**config.mk**
```make
export PLATFORM = ihp-sg13g2
export DESIGN_NAME = cache_tag_lru
export DESIGN_NICKNAME = d
export VERILOG_FILES = /design/src/rtl/cache_tag_lru.sv
export SDC_FILE = /design/constraint.sdc
export NUM_CORES = 1
export LEC_CHECK = 0
export ABC_AREA = 1
export BUFFER_PORTS_ARGS = -buffer_cell sg13g2_buf_2
export CAP_MARGIN = 20
export CELL_PAD_IN_SITES_DETAIL_PLACEMENT = 0
export CELL_PAD_IN_SITES_GLOBAL_PLACEMENT = 1
export CORE_MARGIN = 20
export CORE_UTILIZATION = 44
export CTS_CLUSTER_DIAMETER = 60
export CTS_CLUSTER_SIZE = 4
export DETAILED_ROUTE_END_ITERATION = 8
export PLACE_DENSITY_LB_ADDON = 0.1
export SLEW_MARGIN = 10
export SYNTH_ARGS = -nofsm -noshare
export SYNTH_HDL_FRONTEND = slang
export SYNTH_SLANG_ARGS = --single-unit
export TNS_END_PERCENT = 1
```
**constraint.sdc**
```tcl
create_clock -name clk -period 2 [get_ports clk]
set_input_delay 0.4 -clock clk [delete_from_list [all_inputs] [get_ports clk]]
set_output_delay 0.4 -clock clk [all_outputs]
set_load 0.005 [all_outputs]
```
**src/rtl/cache_tag_lru.sv**
```systemverilog
// Tag store and true-LRU replacement unit for a 4-line fully-associative cache.
// Registers lookup/victim results every cycle and applies fill/dirty/touch commands on the clock edge.
module cache_tag_lru #(
    parameter int CACHE_SIZE = 4,
    parameter int ADDR_WIDTH = 8
) (
    input  logic                  clk,
    input  logic                  reset,
    input  logic [ADDR_WIDTH-1:0] lookup_address,
    input  logic [CACHE_SIZE-1:0] line_select,
    input  logic                  cache_write_enable,
    input  logic                  set_valid_bit,
    input  logic                  set_dirty_bit,
    input  logic                  clear_dirty_bit,
    input  logic                  hit_signal,
    input  logic                  invalidate_all,
    output logic                  cache_hit,
    output logic [CACHE_SIZE-1:0] hit_lines,
    output logic [1:0]            hit_index,
    output logic [1:0]            replace_index,
    output logic                  replace_dirty,
    output logic [ADDR_WIDTH-1:0] replace_tag,
    output logic [CACHE_SIZE-1:0] valid_bits,
    output logic [CACHE_SIZE-1:0] dirty_bits,
    output logic                  sel_error
);

    logic [ADDR_WIDTH-1:0] r_tag [CACHE_SIZE];
    logic [1:0]            r_age [CACHE_SIZE];
    logic [CACHE_SIZE-1:0] r_valid;
    logic [CACHE_SIZE-1:0] r_dirty;

    logic                  r_cache_hit;
    logic [CACHE_SIZE-1:0] r_hit_lines;
    logic [1:0]            r_hit_index;
    logic [1:0]            r_replace_index;
    logic                  r_replace_dirty;
    logic [ADDR_WIDTH-1:0] r_replace_tag;
    logic                  r_sel_error;

    logic [CACHE_SIZE-1:0] w_match;
    logic [1:0]            w_hit_index;
    logic [1:0]            w_victim;
    logic                  w_has_invalid;
    logic                  w_legal;
    logic                  w_strobe;
    logic                  w_touch;
    logic [1:0]            w_k;

    always_comb begin
        w_match     = '0;
        w_hit_index = '0;
        for (int unsigned i = 0; i < CACHE_SIZE; i++)
            w_match[i] = r_valid[i] && (r_tag[i] == lookup_address);
        // Descending scan so the lowest matching index wins.
        for (int unsigned i = CACHE_SIZE; i > 0; i--)
            if (w_match[i-1]) w_hit_index = 2'(i-1);
    end

    always_comb begin
        w_has_invalid = 1'b0;
        w_victim      = '0;
        for (int unsigned i = CACHE_SIZE; i > 0; i--)
            if (r_age[i-1] == 2'd3) w_victim = 2'(i-1);
        for (int unsigned i = CACHE_SIZE; i > 0; i--)
            if (!r_valid[i-1]) begin
                w_has_invalid = 1'b1;
                w_victim      = 2'(i-1);
            end
    end

    always_comb begin
        w_k = '0;
        for (int unsigned i = 0; i < CACHE_SIZE; i++)
            if (line_select[i]) w_k = 2'(i);
    end

    assign w_legal  = (line_select != '0) && ((line_select & (line_select - 1'b1)) == '0);
    assign w_strobe = cache_write_enable | hit_signal | set_dirty_bit | clear_dirty_bit;
    assign w_touch  = (hit_signal | cache_write_enable) & w_legal & ~invalidate_all;

    always_ff @(posedge clk or posedge reset) begin
        if (reset) begin
            for (int unsigned i = 0; i < CACHE_SIZE; i++) begin
                r_tag[i] <= '0;
                r_age[i] <= 2'(i);
            end
            r_valid         <= '0;
            r_dirty         <= '0;
            r_cache_hit     <= 1'b0;
            r_hit_lines     <= '0;
            r_hit_index     <= '0;
            r_replace_index <= '0;
            r_replace_dirty <= 1'b0;
            r_replace_tag   <= '0;
            r_sel_error     <= 1'b0;
        end else begin
            r_hit_lines     <= w_match;
            r_cache_hit     <= |w_match;
            r_hit_index     <= w_hit_index;
            r_replace_index <= w_victim;
            r_replace_dirty <= r_dirty[w_victim];
            r_replace_tag   <= r_tag[w_victim];

            if (w_strobe && !w_legal)
                r_sel_error <= 1'b1;

            if (invalidate_all) begin
                r_valid <= '0;
                r_dirty <= '0;
            end else if (cache_write_enable && w_legal) begin
                if (set_valid_bit) begin
                    r_tag[w_k]   <= lookup_address;
                    r_valid[w_k] <= 1'b1;
                    r_dirty[w_k] <= set_dirty_bit;
                end else if (set_dirty_bit) begin
                    r_dirty[w_k] <= 1'b1;
                end else if (clear_dirty_bit) begin
                    r_dirty[w_k] <= 1'b0;
                end
            end

            // Promote line k to MRU; only lines younger than it age, keeping a permutation.
            if (w_touch) begin
                for (int unsigned i = 0; i < CACHE_SIZE; i++) begin
                    if (2'(i) == w_k)
                        r_age[i] <= 2'd0;
                    else if (r_age[i] < r_age[w_k])
                        r_age[i] <= r_age[i] + 2'd1;
                end
            end
        end
    end

    assign cache_hit     = r_cache_hit;
    assign hit_lines     = r_hit_lines;
    assign hit_index     = r_hit_index;
    assign replace_index = r_replace_index;
    assign replace_dirty = r_replace_dirty;
    assign replace_tag   = r_replace_tag;
    assign valid_bits    = r_valid;
    assign dirty_bits    = r_dirty;
    assign sel_error     = r_sel_error;

endmodule

```
==> summary.md, run 1 <==
| Metric | Value |
|---|---|
| Max-slew violation count | `0` |
| Worst-path maximum fanout | `8` |
| Power per standard cell area | `around 480 mW/mm^2` |
| Routability cong. | `a little over 0.5` |
| Total number of H-tree levels | `4` |
| Tcrit/Tclk final | `0.756` |
| Worst Tran Pin Value | `between 300 and 400 ps` |
| Synth top area cells | `dfrbpq_1, nand2_1, o21ai_1` |
| Synth warn | `1` |
| Post-layout min period | `between 1500 and 2000 ps` |
| Worst Setup End Kind | `register` |
| Achievable frequency | `661 MHz` |
| Synth cell types | `30` |
| Initial Utilization | `0.459` |
| Cell taking the most area after synthesis | `dfrbpq_1` |
| Setup crit start kind | `register` |
| Remaining DRCs | `0` |
| Synth cell count leaders | `nand2_1, dfrbpq_1, inv_1` |
| Worst-skew pair later-pin latency | `about 340 ps` |
| Via/cell ratio | `between 5 and 6` |
| Hold Buf Count CTS | `0` |
| Antenna Cells | `0` |
| Top FF cell, synth | `dfrbpq_1` |
| Post-CTS resize count | `0` |
| Area growth syn-to-layout | `12.9%` |
| DP Wirelength | `11.7 mm` |
| Hold WS | `around 260 ps` |
| Failing checks | `fanout limit` |
| Fill cells | `just over 900` |
| Pre-antenna DRT Iters | `4` |
| Final Hold Fails | `0` |
| Data required, critical path | `between 2000 and 2500 ps` |
| Vias | `about 3600` |
| Antenna violations before repair | `0` |
| Peak VDD IR | `about 7.9 mV` |
| Clock-pin slew on the worst setup and hold paths | `about 30 ps` |
| Relative slew margins | `0.846` |
| First-pass GRT wire length | `between 20 and 25 mm` |
| Setup CP Type | `reg -> reg` |
| Wirelength per Cell | `about 25 microns` |
| Post-CTS Setup Inserts | `0` |
| Port Buffers | `46` |
| Placed instance area | `around 0.0074 sq mm` |
| Tapcells | `0` |
| Family with the most delay on the worst path | `simple AND/OR/NAND/NOR gates` |
| Vias in the first global route | `3551` |
| Non-Filler Instances | `604` |
| Status | `complete, but fails checks` |
| Final std cell area, no fill | `approximately 0.0079 sq mm` |
| Top-area cell type share of the netlist area | `0.470` |
| Crit path largest cell delay | `approximately 220 ps` |
| Chip width | `approximately 170 microns` |
| GRT Util Overall | `0.0752` |
| Lkg Pwr | `just under 500 nW` |
| Total CTS buffers | `17` |
| Post-Synthesis Cells | `between 500 and 600` |
| Worst Path Arrival | `about 1700 ps` |
| Die Y | `166 microns` |
| # setup viols final | `0` |
| Most frequent cell after synthesis | `nand2_1` |
| Synth Net Count | `537` |
| Crit-path cells | `inv_1 > nand2_1 > nand2_1 > nand2_1 > nand2_1 > nand2_1 > nand2_1 > nand2_1 > nand2_1 > buf_1 > nand2_1 > nand2_1 > nand2_1 > nand2_1` |
| HP Class | `in -> reg` |
| PnR Total Power | `3.82 mW` |
| Grt ovf | `0` |
| I/O pin count | `47` |
| Largest net degree at the start of global routing | `17` |
| Cell mode on critical path | `nand2_1` |
| WP buf/inv | `2` |
| Setup tns final | `0 ps` |
| Num rows | `32` |
| Die area | `0.0276 sq mm` |
| Syn Area/Cell | `13.5 sq um` |
| Nets@finish | `613` |
| Max-cap check violation count | `0` |
| Share of layout cells above drive strength 1 | `0.121` |
| Root buf cell | `buf_4` |
| Synthesized flop and latch total | `67` |
| CTS Buffer Depth | `2` |
| RSZ-0062 raised after global routing | `no` |
| Mapped cell area | `0.00698 sq mm` |
| Sequential area share after synthesis | `0.470` |
| Core area | `roughly 0.015 sq mm` |
| CTS tree | `built` |
| Routed WL | `around 15 mm` |
| Post-DRT Antenna Nets | `0` |
| Worst clock skew | `7.49 ps` |
| Pins over their fanout limit | `1` |
| Critical path's slowest cell | `dfrbpq_1` |
| Placed cell count | `about 570` |
| Number of DRC markers in iteration 0 | `approximately 150` |
| CTS sink cnt | `67` |
[through the flow]
stage	utilization	setup WS, ps
floorplan	-	221
finish	0.518	488
CTS	0.518	459
global placement	0.488	249
detailed placement	0.488	173
global route	0.518	270
[power by group]
part	total (mW)	switching [mW]	internal [mW]
clock	1.03	0.407	0.623
combinational	0.588	0.349	0.239
sequential	2.20	0.130	2.07
[routing by layer]
metal   routed length [microns]  vias up  track usage
Metal5                       10        -            0
Metal3                     6120       65        0.108
Metal2                     8370     1628        0.204
Metal4                      405        2     0.000650
Metal1                        -     1898            -
[area by class of cell]
| cell class | instances | area, sq um | area share |
|---|---|---|---|
| clock buffers | 17 | 392 | 0.0497 |
| repair buffers | 78 | 650 | 0.0824 |
| flip-flops and latches | 67 | 3280 | 0.416 |
| clock inverters | 13 | 70.8 | 0.00898 |
| multi-input cells | 373 | 3180 | 0.403 |
| inverters | 56 | 312 | 0.0396 |
[sequential cells by signal, indices dropped and copies added, names as in the netlist]
name	cells
r_tag	32
r_age	8
replace_tag	8
dirty_bits	4
hit_lines	4
valid_bits	4
hit_index	2
replace_index	2
cache_hit	1
replace_dirty	1
sel_error	1
[kinds of logic (layout without fill, tap and decap cells)]
| family | Yosys count | after routing | share of synthesized area |
|---|---|---|---|
| compound gates | 81 | 81 | 0.110 |
| buf+inv | 77 | 164 | 0.0751 |
| simple gates | 281 | 281 | 0.322 |
| flops | 67 | 67 | 0.470 |
| xor+xnor | 11 | 11 | 0.0229 |
[final timing paths]
check | slack, ps | endpoint | cells past startpoint | startpoint
max in group asynchronous | 1060 | hit_lines[2] | 4 | reset
worst min register to register | 290 | sel_error | 1 | sel_error
min in group asynchronous | 550 | dirty_bits[3] | 3 | reset
worst max-delay path | 490 | replace_tag[1] | 14 | r_age[3]
worst max register to register | 490 | replace_tag[1] | 14 | r_age[3]
worst min-delay path | 260 | r_tag[31] | 3 | lookup_address[7]
[worst register-to-register path, stage delays in order (launching register included)]
cell,delay (ps)
dfrbpq_1,220
inv_1,50
nand2_1,80
nand2_1,50
nand2_1,50
nand2_1,40
nand2_1,50
nand2_1,40
nand2_1,160
nand2_1,140
buf_1,220
nand2_1,120
nand2_1,80
nand2_1,60
nand2_1,30
[cell usage in the layout, fill, tap and decap left out, types with 8 or more instances in the layout]
master	Yosys	layout
inv_1	54	67
nand4_1	12	12
buf_1	13	32
nor2_1	32	32
buf_8	2	16
dfrbpq_1	67	67
a21oi_1	17	17
o21ai_1	53	53
buf_2	3	46
nand2_1	166	166
xnor2_1	8	8
nand3_1	38	38
nand2b_1	8	8
Note: power is estimated with default switching activity, not from simulation.
==> run 2: changes to the inputs <==
--- a/config.mk
+++ b/config.mk
@@ -11,7 +11,7 @@
 export CELL_PAD_IN_SITES_DETAIL_PLACEMENT = 0
 export CELL_PAD_IN_SITES_GLOBAL_PLACEMENT = 1
 export CORE_MARGIN = 20
-export CORE_UTILIZATION = 44
+export CORE_UTILIZATION = 41
 export CTS_CLUSTER_DIAMETER = 60
 export CTS_CLUSTER_SIZE = 4
 export DETAILED_ROUTE_END_ITERATION = 8
==> constraint.sdc (replaced) <==
create_clock -name clk -period 1.25 [get_ports clk]
set_input_delay 0.25 -clock clk [delete_from_list [all_inputs] [get_ports clk]]
set_output_delay 0.25 -clock clk [all_outputs]
set_load 0.005 [all_outputs]
==> summary.md, run 2 (synthesized netlist as in run 1, its figures left out) <==
| Metric | Value |
|---|---|
| Grt ovf | `0` |
| CTS sink cnt | `67` |
| GR peak layer | `Metal2` |
| Most frequent cells in the layout | `nand2_1, buf_1, dfrbpq_1, inv_1, buf_2` |
| Power share of the sequential group | `0.561` |
| Pre-antenna DRT Iters | `4` |
| DP Wirelength | `12.2 mm` |
| Routability cong. | `around 0.50` |
| HP Class | `in -> reg` |
| Via/cell ratio | `approximately 5.6` |
| NetSw | `approximately 1.4 mW` |
| Wirelength per Cell | `around 22 microns` |
| CTS tree | `built` |
| Achievable frequency | `880 MHz` |
| Sw frac | `0.231` |
| Relative slew margins | `0.828` |
| Comb power frac | `0.174` |
| Largest net degree at the start of global routing | `17` |
| Biggest register | `r_tag` |
| GR Util Metal3 | `0.109` |
| Antenna Cells | `0` |
| Max-slew violation count | `0` |
| GRT Util Overall | `0.0750` |
| Worst Tran Pin Value | `roughly 430 ps` |
| Nets@finish | `686` |
| Final std cell area, no fill | `approximately 0.0086 sq mm` |
| CTS Buffer Depth | `2` |
| Origin of the worst setup path | `r_age[1]` |
| Max reg flops | `32` |
| Area growth syn-to-layout | `23.5%` |
| Initial Utilization | `0.430` |
| Clock-pin slew on the worst setup and hold paths | `~30 ps` |
| # setup viols final | `0` |
| Share of layout cells above drive strength 1 | `0.161` |
| Pins over their fanout limit | `1` |
| Power per standard cell area | `around 720 mW/mm^2` |
| Remaining DRCs | `0` |
| Worst clock skew | `around 5.6 ps` |
| I/O pin count | `47` |
| Peak VDD IR | `~8.9 mV` |
| Tcrit/Tclk final | `0.909` |
| Vias in the first global route | `about 4000` |
| Worst Hold Launch | `invalidate_all` |
| Metal2 Usage GRT | `0.202` |
| Die area | `between 0.02 and 0.03 sq mm` |
| Setup tns final | `0 ps` |
| Max-cap check violation count | `0` |
| Worst Path Arrival | `around 1400 ps` |
| Lkg Pwr | `between 500 and 600 nW` |
| Port Buffers | `46` |
| Final Hold Fails | `0` |
| Hold path cells | `2` |
| Fill cells | `slightly above 1000` |
| Worst reg-to-reg path cell count | `14` |
| Core area | `0.0162 sq mm` |
| P_int | `between 4 and 5 mW` |
| Reg area | `approximately 0.0033 sq mm` |
| Vias | `3815` |
| Multi-input gate area | `0.00320 sq mm` |
| Routed WL | `~15 mm` |
| Status | `complete, but fails checks` |
| Setup crit start kind | `register` |
| Worst Setup End Kind | `register` |
| Data required, critical path | `between 1000 and 1500 ps` |
| Post-layout min period | `approximately 1100 ps` |
| Antenna violations before repair | `0` |
| Clock share of power | `0.265` |
| RR Startpoint | `r_age[1]` |
| Failing checks | `fanout limit` |
| Worst-path maximum fanout | `8` |
| Tapcells | `0` |
| Total CTS buffers | `17` |
| Setup CP Type | `reg -> reg` |
| First-pass GRT wire length | `roughly 25 mm` |
| Placed instance area | `slightly above 0.008 sq mm` |
| Number of DRC markers in iteration 0 | `approximately 180` |
| Hold Buf Count CTS | `0` |
| Metal4 Usage GRT | `0` |
| Chip width | `around 170 microns` |
| Root buf cell | `buf_4` |
| Most common cell after layout, fill and taps aside | `nand2_1` |
| Num rows | `33` |
| Worst-skew pair later-pin latency | `roughly 330 ps` |
| Die Y | `171 microns` |
| Total number of H-tree levels | `4` |
| Post-DRT Antenna Nets | `0` |
run 2: cell types whose count changed in the layout (fill, tap and decap cells not counted):
cell,delta
buf_4,+7
inv_1,-1
inv_2,+1
buf_2,+16
buf_1,+43
nand2_2,+5
buf_8,+7
nand2_1,-5
run 2: worst max-delay path, cell delays in order (launching register included):
cell and delay (ps):
dfrbpq_1 180, nor2_1 90, nand2_1 70, nand2_1 40, nand2_1 50, nand2_1 40, nand2_1 80, nand2_2 70
nand2_2 60, buf_2 110, buf_8 90, nand2_1 30, nand2_1 50, nand2_1 30, nand2_1 40
run 2: final cells by class:
class / instances / area share
repair buffers: 151 / 0.159
inverters: 56 / 0.0364
clock inverters: 13 / 0.00820
clock buffers: 17 / 0.0454
flip-flops and latches: 67 / 0.380
multi-input cells: 373 / 0.370
run 2: final timing paths:
path	end	slack, ps
setup reg to reg	replace_dirty	110
min in group asynchronous	dirty_bits[0]	200
setup / recovery	replace_dirty	110
hold / removal	valid_bits[2]	120
hold reg to reg	sel_error	290
max in group asynchronous	replace_tag[4]	710
run 2: power by group through the flow:
stage | logic [mW] | registers, mW | clock network (mW)
after floorplan | 0.699 | 3.48 | 0
after global placement | 1.06 | 3.49 | 0
after detailed placement | 1.07 | 3.49 | 0
after CTS | 1.08 | 3.46 | 1.67
after global routing | 1.23 | 3.50 | 1.76
final | 1.08 | 3.47 | 1.64
run 2: routing by layer:
layer | wire length (microns) | vias up
Metal1 | - | 2052
Metal2 | 8810 | 1704
Metal3 | 6200 | 59
Metal4 | 196 | 0
Metal5 | 0 | -
run 2: timing repair:
| action | CTS | global route |
|---|---|---|
| setup endpoints to repair | 0 | 14 |
| resized for setup | 0 | 9 |
| setup buffers | 0 | 3 |
run 2: metrics by stage:
| step | instances | utilization | hold slack (ps) | power [mW] | worst slack (ps) |
|---|---|---|---|---|---|
| detailed placement | 644 | 0.500 | 288 | 4.56 | -146 |
| CTS | 674 | 0.528 | 111 | 6.21 | 44.5 |
| global route | 677 | 0.532 | 99.5 | 6.49 | -13.5 |
| global placement | 644 | 0.500 | 283 | 4.54 | -98.5 |
| finish | 677 | 0.532 | 119 | 6.18 | 114 |
| floorplan | 517 | - | 268 | 4.18 | -103 |
==> run 3: changes to the inputs <==
--- a/config.mk
+++ b/config.mk
@@ -10,6 +10,7 @@
 export CAP_MARGIN = 20
 export CELL_PAD_IN_SITES_DETAIL_PLACEMENT = 0
 export CELL_PAD_IN_SITES_GLOBAL_PLACEMENT = 1
+export CORE_ASPECT_RATIO = 0.8
 export CORE_MARGIN = 20
 export CORE_UTILIZATION = 41
 export CTS_CLUSTER_DIAMETER = 60
==> summary.md, run 3 (synthesized netlist as in run 1, its figures left out) <==
| Metric | Value |
|---|---|
| Worst clock skew | `about 6.2 ps` |
| CTS tree | `built` |
| GRT Util Overall | `0.0789` |
| Setup crit start kind | `register` |
| Max reg flops | `32` |
| Data required, critical path | `roughly 1400 ps` |
| PnR Total Power | `7.31 mW` |
| Tcrit/Tclk final | `0.927` |
| HP Class | `in -> reg` |
| WP buf/inv | `2` |
| Worst-skew pair later-pin latency | `approximately 300 ps` |
| Die area | `about 0.03 sq mm` |
| Antenna violations before repair | `0` |
| Tapcells | `0` |
| Num rows | `30` |
| Largest net degree at the start of global routing | `17` |
| Pins over their fanout limit | `1` |
| Root buf cell | `buf_8` |
| Via/cell ratio | `about 5.6` |
| Most common cell after layout, fill and taps aside | `nand2_1` |
| Area growth syn-to-layout | `28.3%` |
| Vias in the first global route | `~4000` |
| Initial Utilization | `0.423` |
| Final Hold Fails | `0` |
| Family with the most delay on the worst path | `simple AND/OR/NAND/NOR gates` |
| I/O pin count | `47` |
| Metal2 WL | `7.49 mm` |
| Antenna Cells | `0` |
| Total CTS buffers | `17` |
| CTS Buffer Depth | `2` |
| Crit-path cells | `nor2_1 > nand2_2 > nand2_1 > nand2_1 > nand2_1 > nand2_1 > nand2_2 > buf_2 > buf_2 > nand3_1 > nand3_1 > nand2_1` |
| Worst Setup End Kind | `register` |
| Achievable frequency | `approximately 860 MHz` |
| Most frequent cells in the layout | `nand2_1, buf_1, dfrbpq_1, inv_1, buf_2` |
| Lkg Pwr | `around 520 nW` |
| Max-slew violation count | `0` |
| Chip width | `186 microns` |
| First-pass GRT wire length | `about 26 mm` |
| Worst-path maximum fanout | `5` |
| Fill cells | `991` |
| Worst Path Arrival | `approximately 1300 ps` |
| RSZ-0062 raised after global routing | `yes` |
| Relative slew margins | `0.901` |
| Vias | `between 3000 and 4000` |
| Routability cong. | `~0.47` |
| Power per standard cell area | `between 800 and 900 mW/mm^2` |
| Metal3 WL | `~8.2 mm` |
| Post-layout min period | `around 1200 ps` |
| Max-cap check violation count | `0` |
| Final std cell area, no fill | `~0.009 sq mm` |
| Status | `complete, but fails checks` |
| Cell mode on critical path | `nand2_1` |
| CTS sink cnt | `67` |
| Routed WL | `between 15 and 20 mm` |
| Worst Tran Pin Value | `around 250 ps` |
| Critical path's slowest cell | `dfrbpq_1` |
| Core area | `between 0.015 and 0.02 sq mm` |
| Wirelength per Cell | `between 20 and 25 microns` |
| Post-DRT Antenna Nets | `0` |
| Nets@finish | `~700` |
| Number of DRC markers in iteration 0 | `about 140` |
| Biggest register | `r_tag` |
| Grt ovf | `0` |
| Remaining DRCs | `0` |
| Setup CP Type | `reg -> reg` |
| Failing checks | `fanout limit` |
| Hold WS | `164 ps` |
| WL Metal4 | `approximately 380 microns` |
| Port Buffers | `46` |
| Share of layout cells above drive strength 1 | `0.161` |
| Die Y | `157 microns` |
| # setup viols final | `0` |
| Crit path largest cell delay | `170 ps` |
| Hold Buf Count CTS | `0` |
| DP Wirelength | `12.8 mm` |
| Total number of H-tree levels | `4` |
| Clock-pin slew on the worst setup and hold paths | `~30 ps` |
| Placed instance area | `0.00810 sq mm` |
| Pre-antenna DRT Iters | `4` |
| Peak VDD IR | `between 10 and 15 mV` |
| Setup tns final | `0 ps` |
==> run 3: cell types whose count changed in the layout (fill, tap and decap cells not counted), sizes merged <==
cell,change
buf,-1
==> run 3: where the power goes <==
part / switching [mW] / total (mW) / internal (mW)
combinational: 0.647 / 1.10 / 0.451
clock: 0.789 / 2.73 / 1.94
sequential: 0.167 / 3.48 / 3.31
total: 1.60 / 7.31 / 5.71
==> run 3: through the flow <==
stage	std cells	util	setup WS [ps]
after CTS	674	0.541	23.3
final	676	0.543	90.8
after detailed placement	644	0.491	-172
after floorplan	517	-	-103
after global routing	676	0.543	-4.14
after global placement	644	0.491	-162
==> run 3: layout make-up <==
cell class,count,area (sq um),share of cell area
flip-flops and latches,67,3280,0.366
multi-input cells,373,3200,0.357
repair buffers,150,1350,0.150
clock inverters,13,70.8,0.00790
inverters,56,314,0.0350
clock buffers,17,749,0.0836
==> run 3: final timing paths <==
check | from | slack, ps | cells past startpoint | endpoint
min reg2reg | sel_error | 280 | 1 | sel_error
max | r_age[1] | 90 | 12 | replace_tag[1]
min | lookup_address[5] | 160 | 3 | r_tag[29]
max reg2reg | r_age[1] | 90 | 12 | replace_tag[1]
max in group asynchronous | reset | 640 | 4 | replace_tag[6]
min in group asynchronous | reset | 340 | 3 | replace_index[1]
==> run 3: per-layer routing <==
layer,up-vias,part of all wire,global-route usage
Metal1,2048,-,-
Metal2,1695,0.47,0.174
Metal5,-,0.0022,0
Metal4,3,0.023,0
Metal3,55,0.51,0.144
==> run 3: timing repair <==
| action | 4_1_cts | 5_1_grt |
|---|---|---|
| setup buffers | 0 | 2 |
| gates resized for setup | 0 | 6 |
| endpoints found under the setup margin | 0 | 15 |
==> run 3: worst reg2reg max path, stage by stage (launching register included) <==
cell,delay (ps)
dfrbpq_1,170
nor2_1,110
nand2_2,70
nand2_1,40
nand2_1,50
nand2_1,40
nand2_1,70
nand2_2,60
buf_2,110
buf_2,100
nand3_1,100
nand3_1,70
nand2_1,50
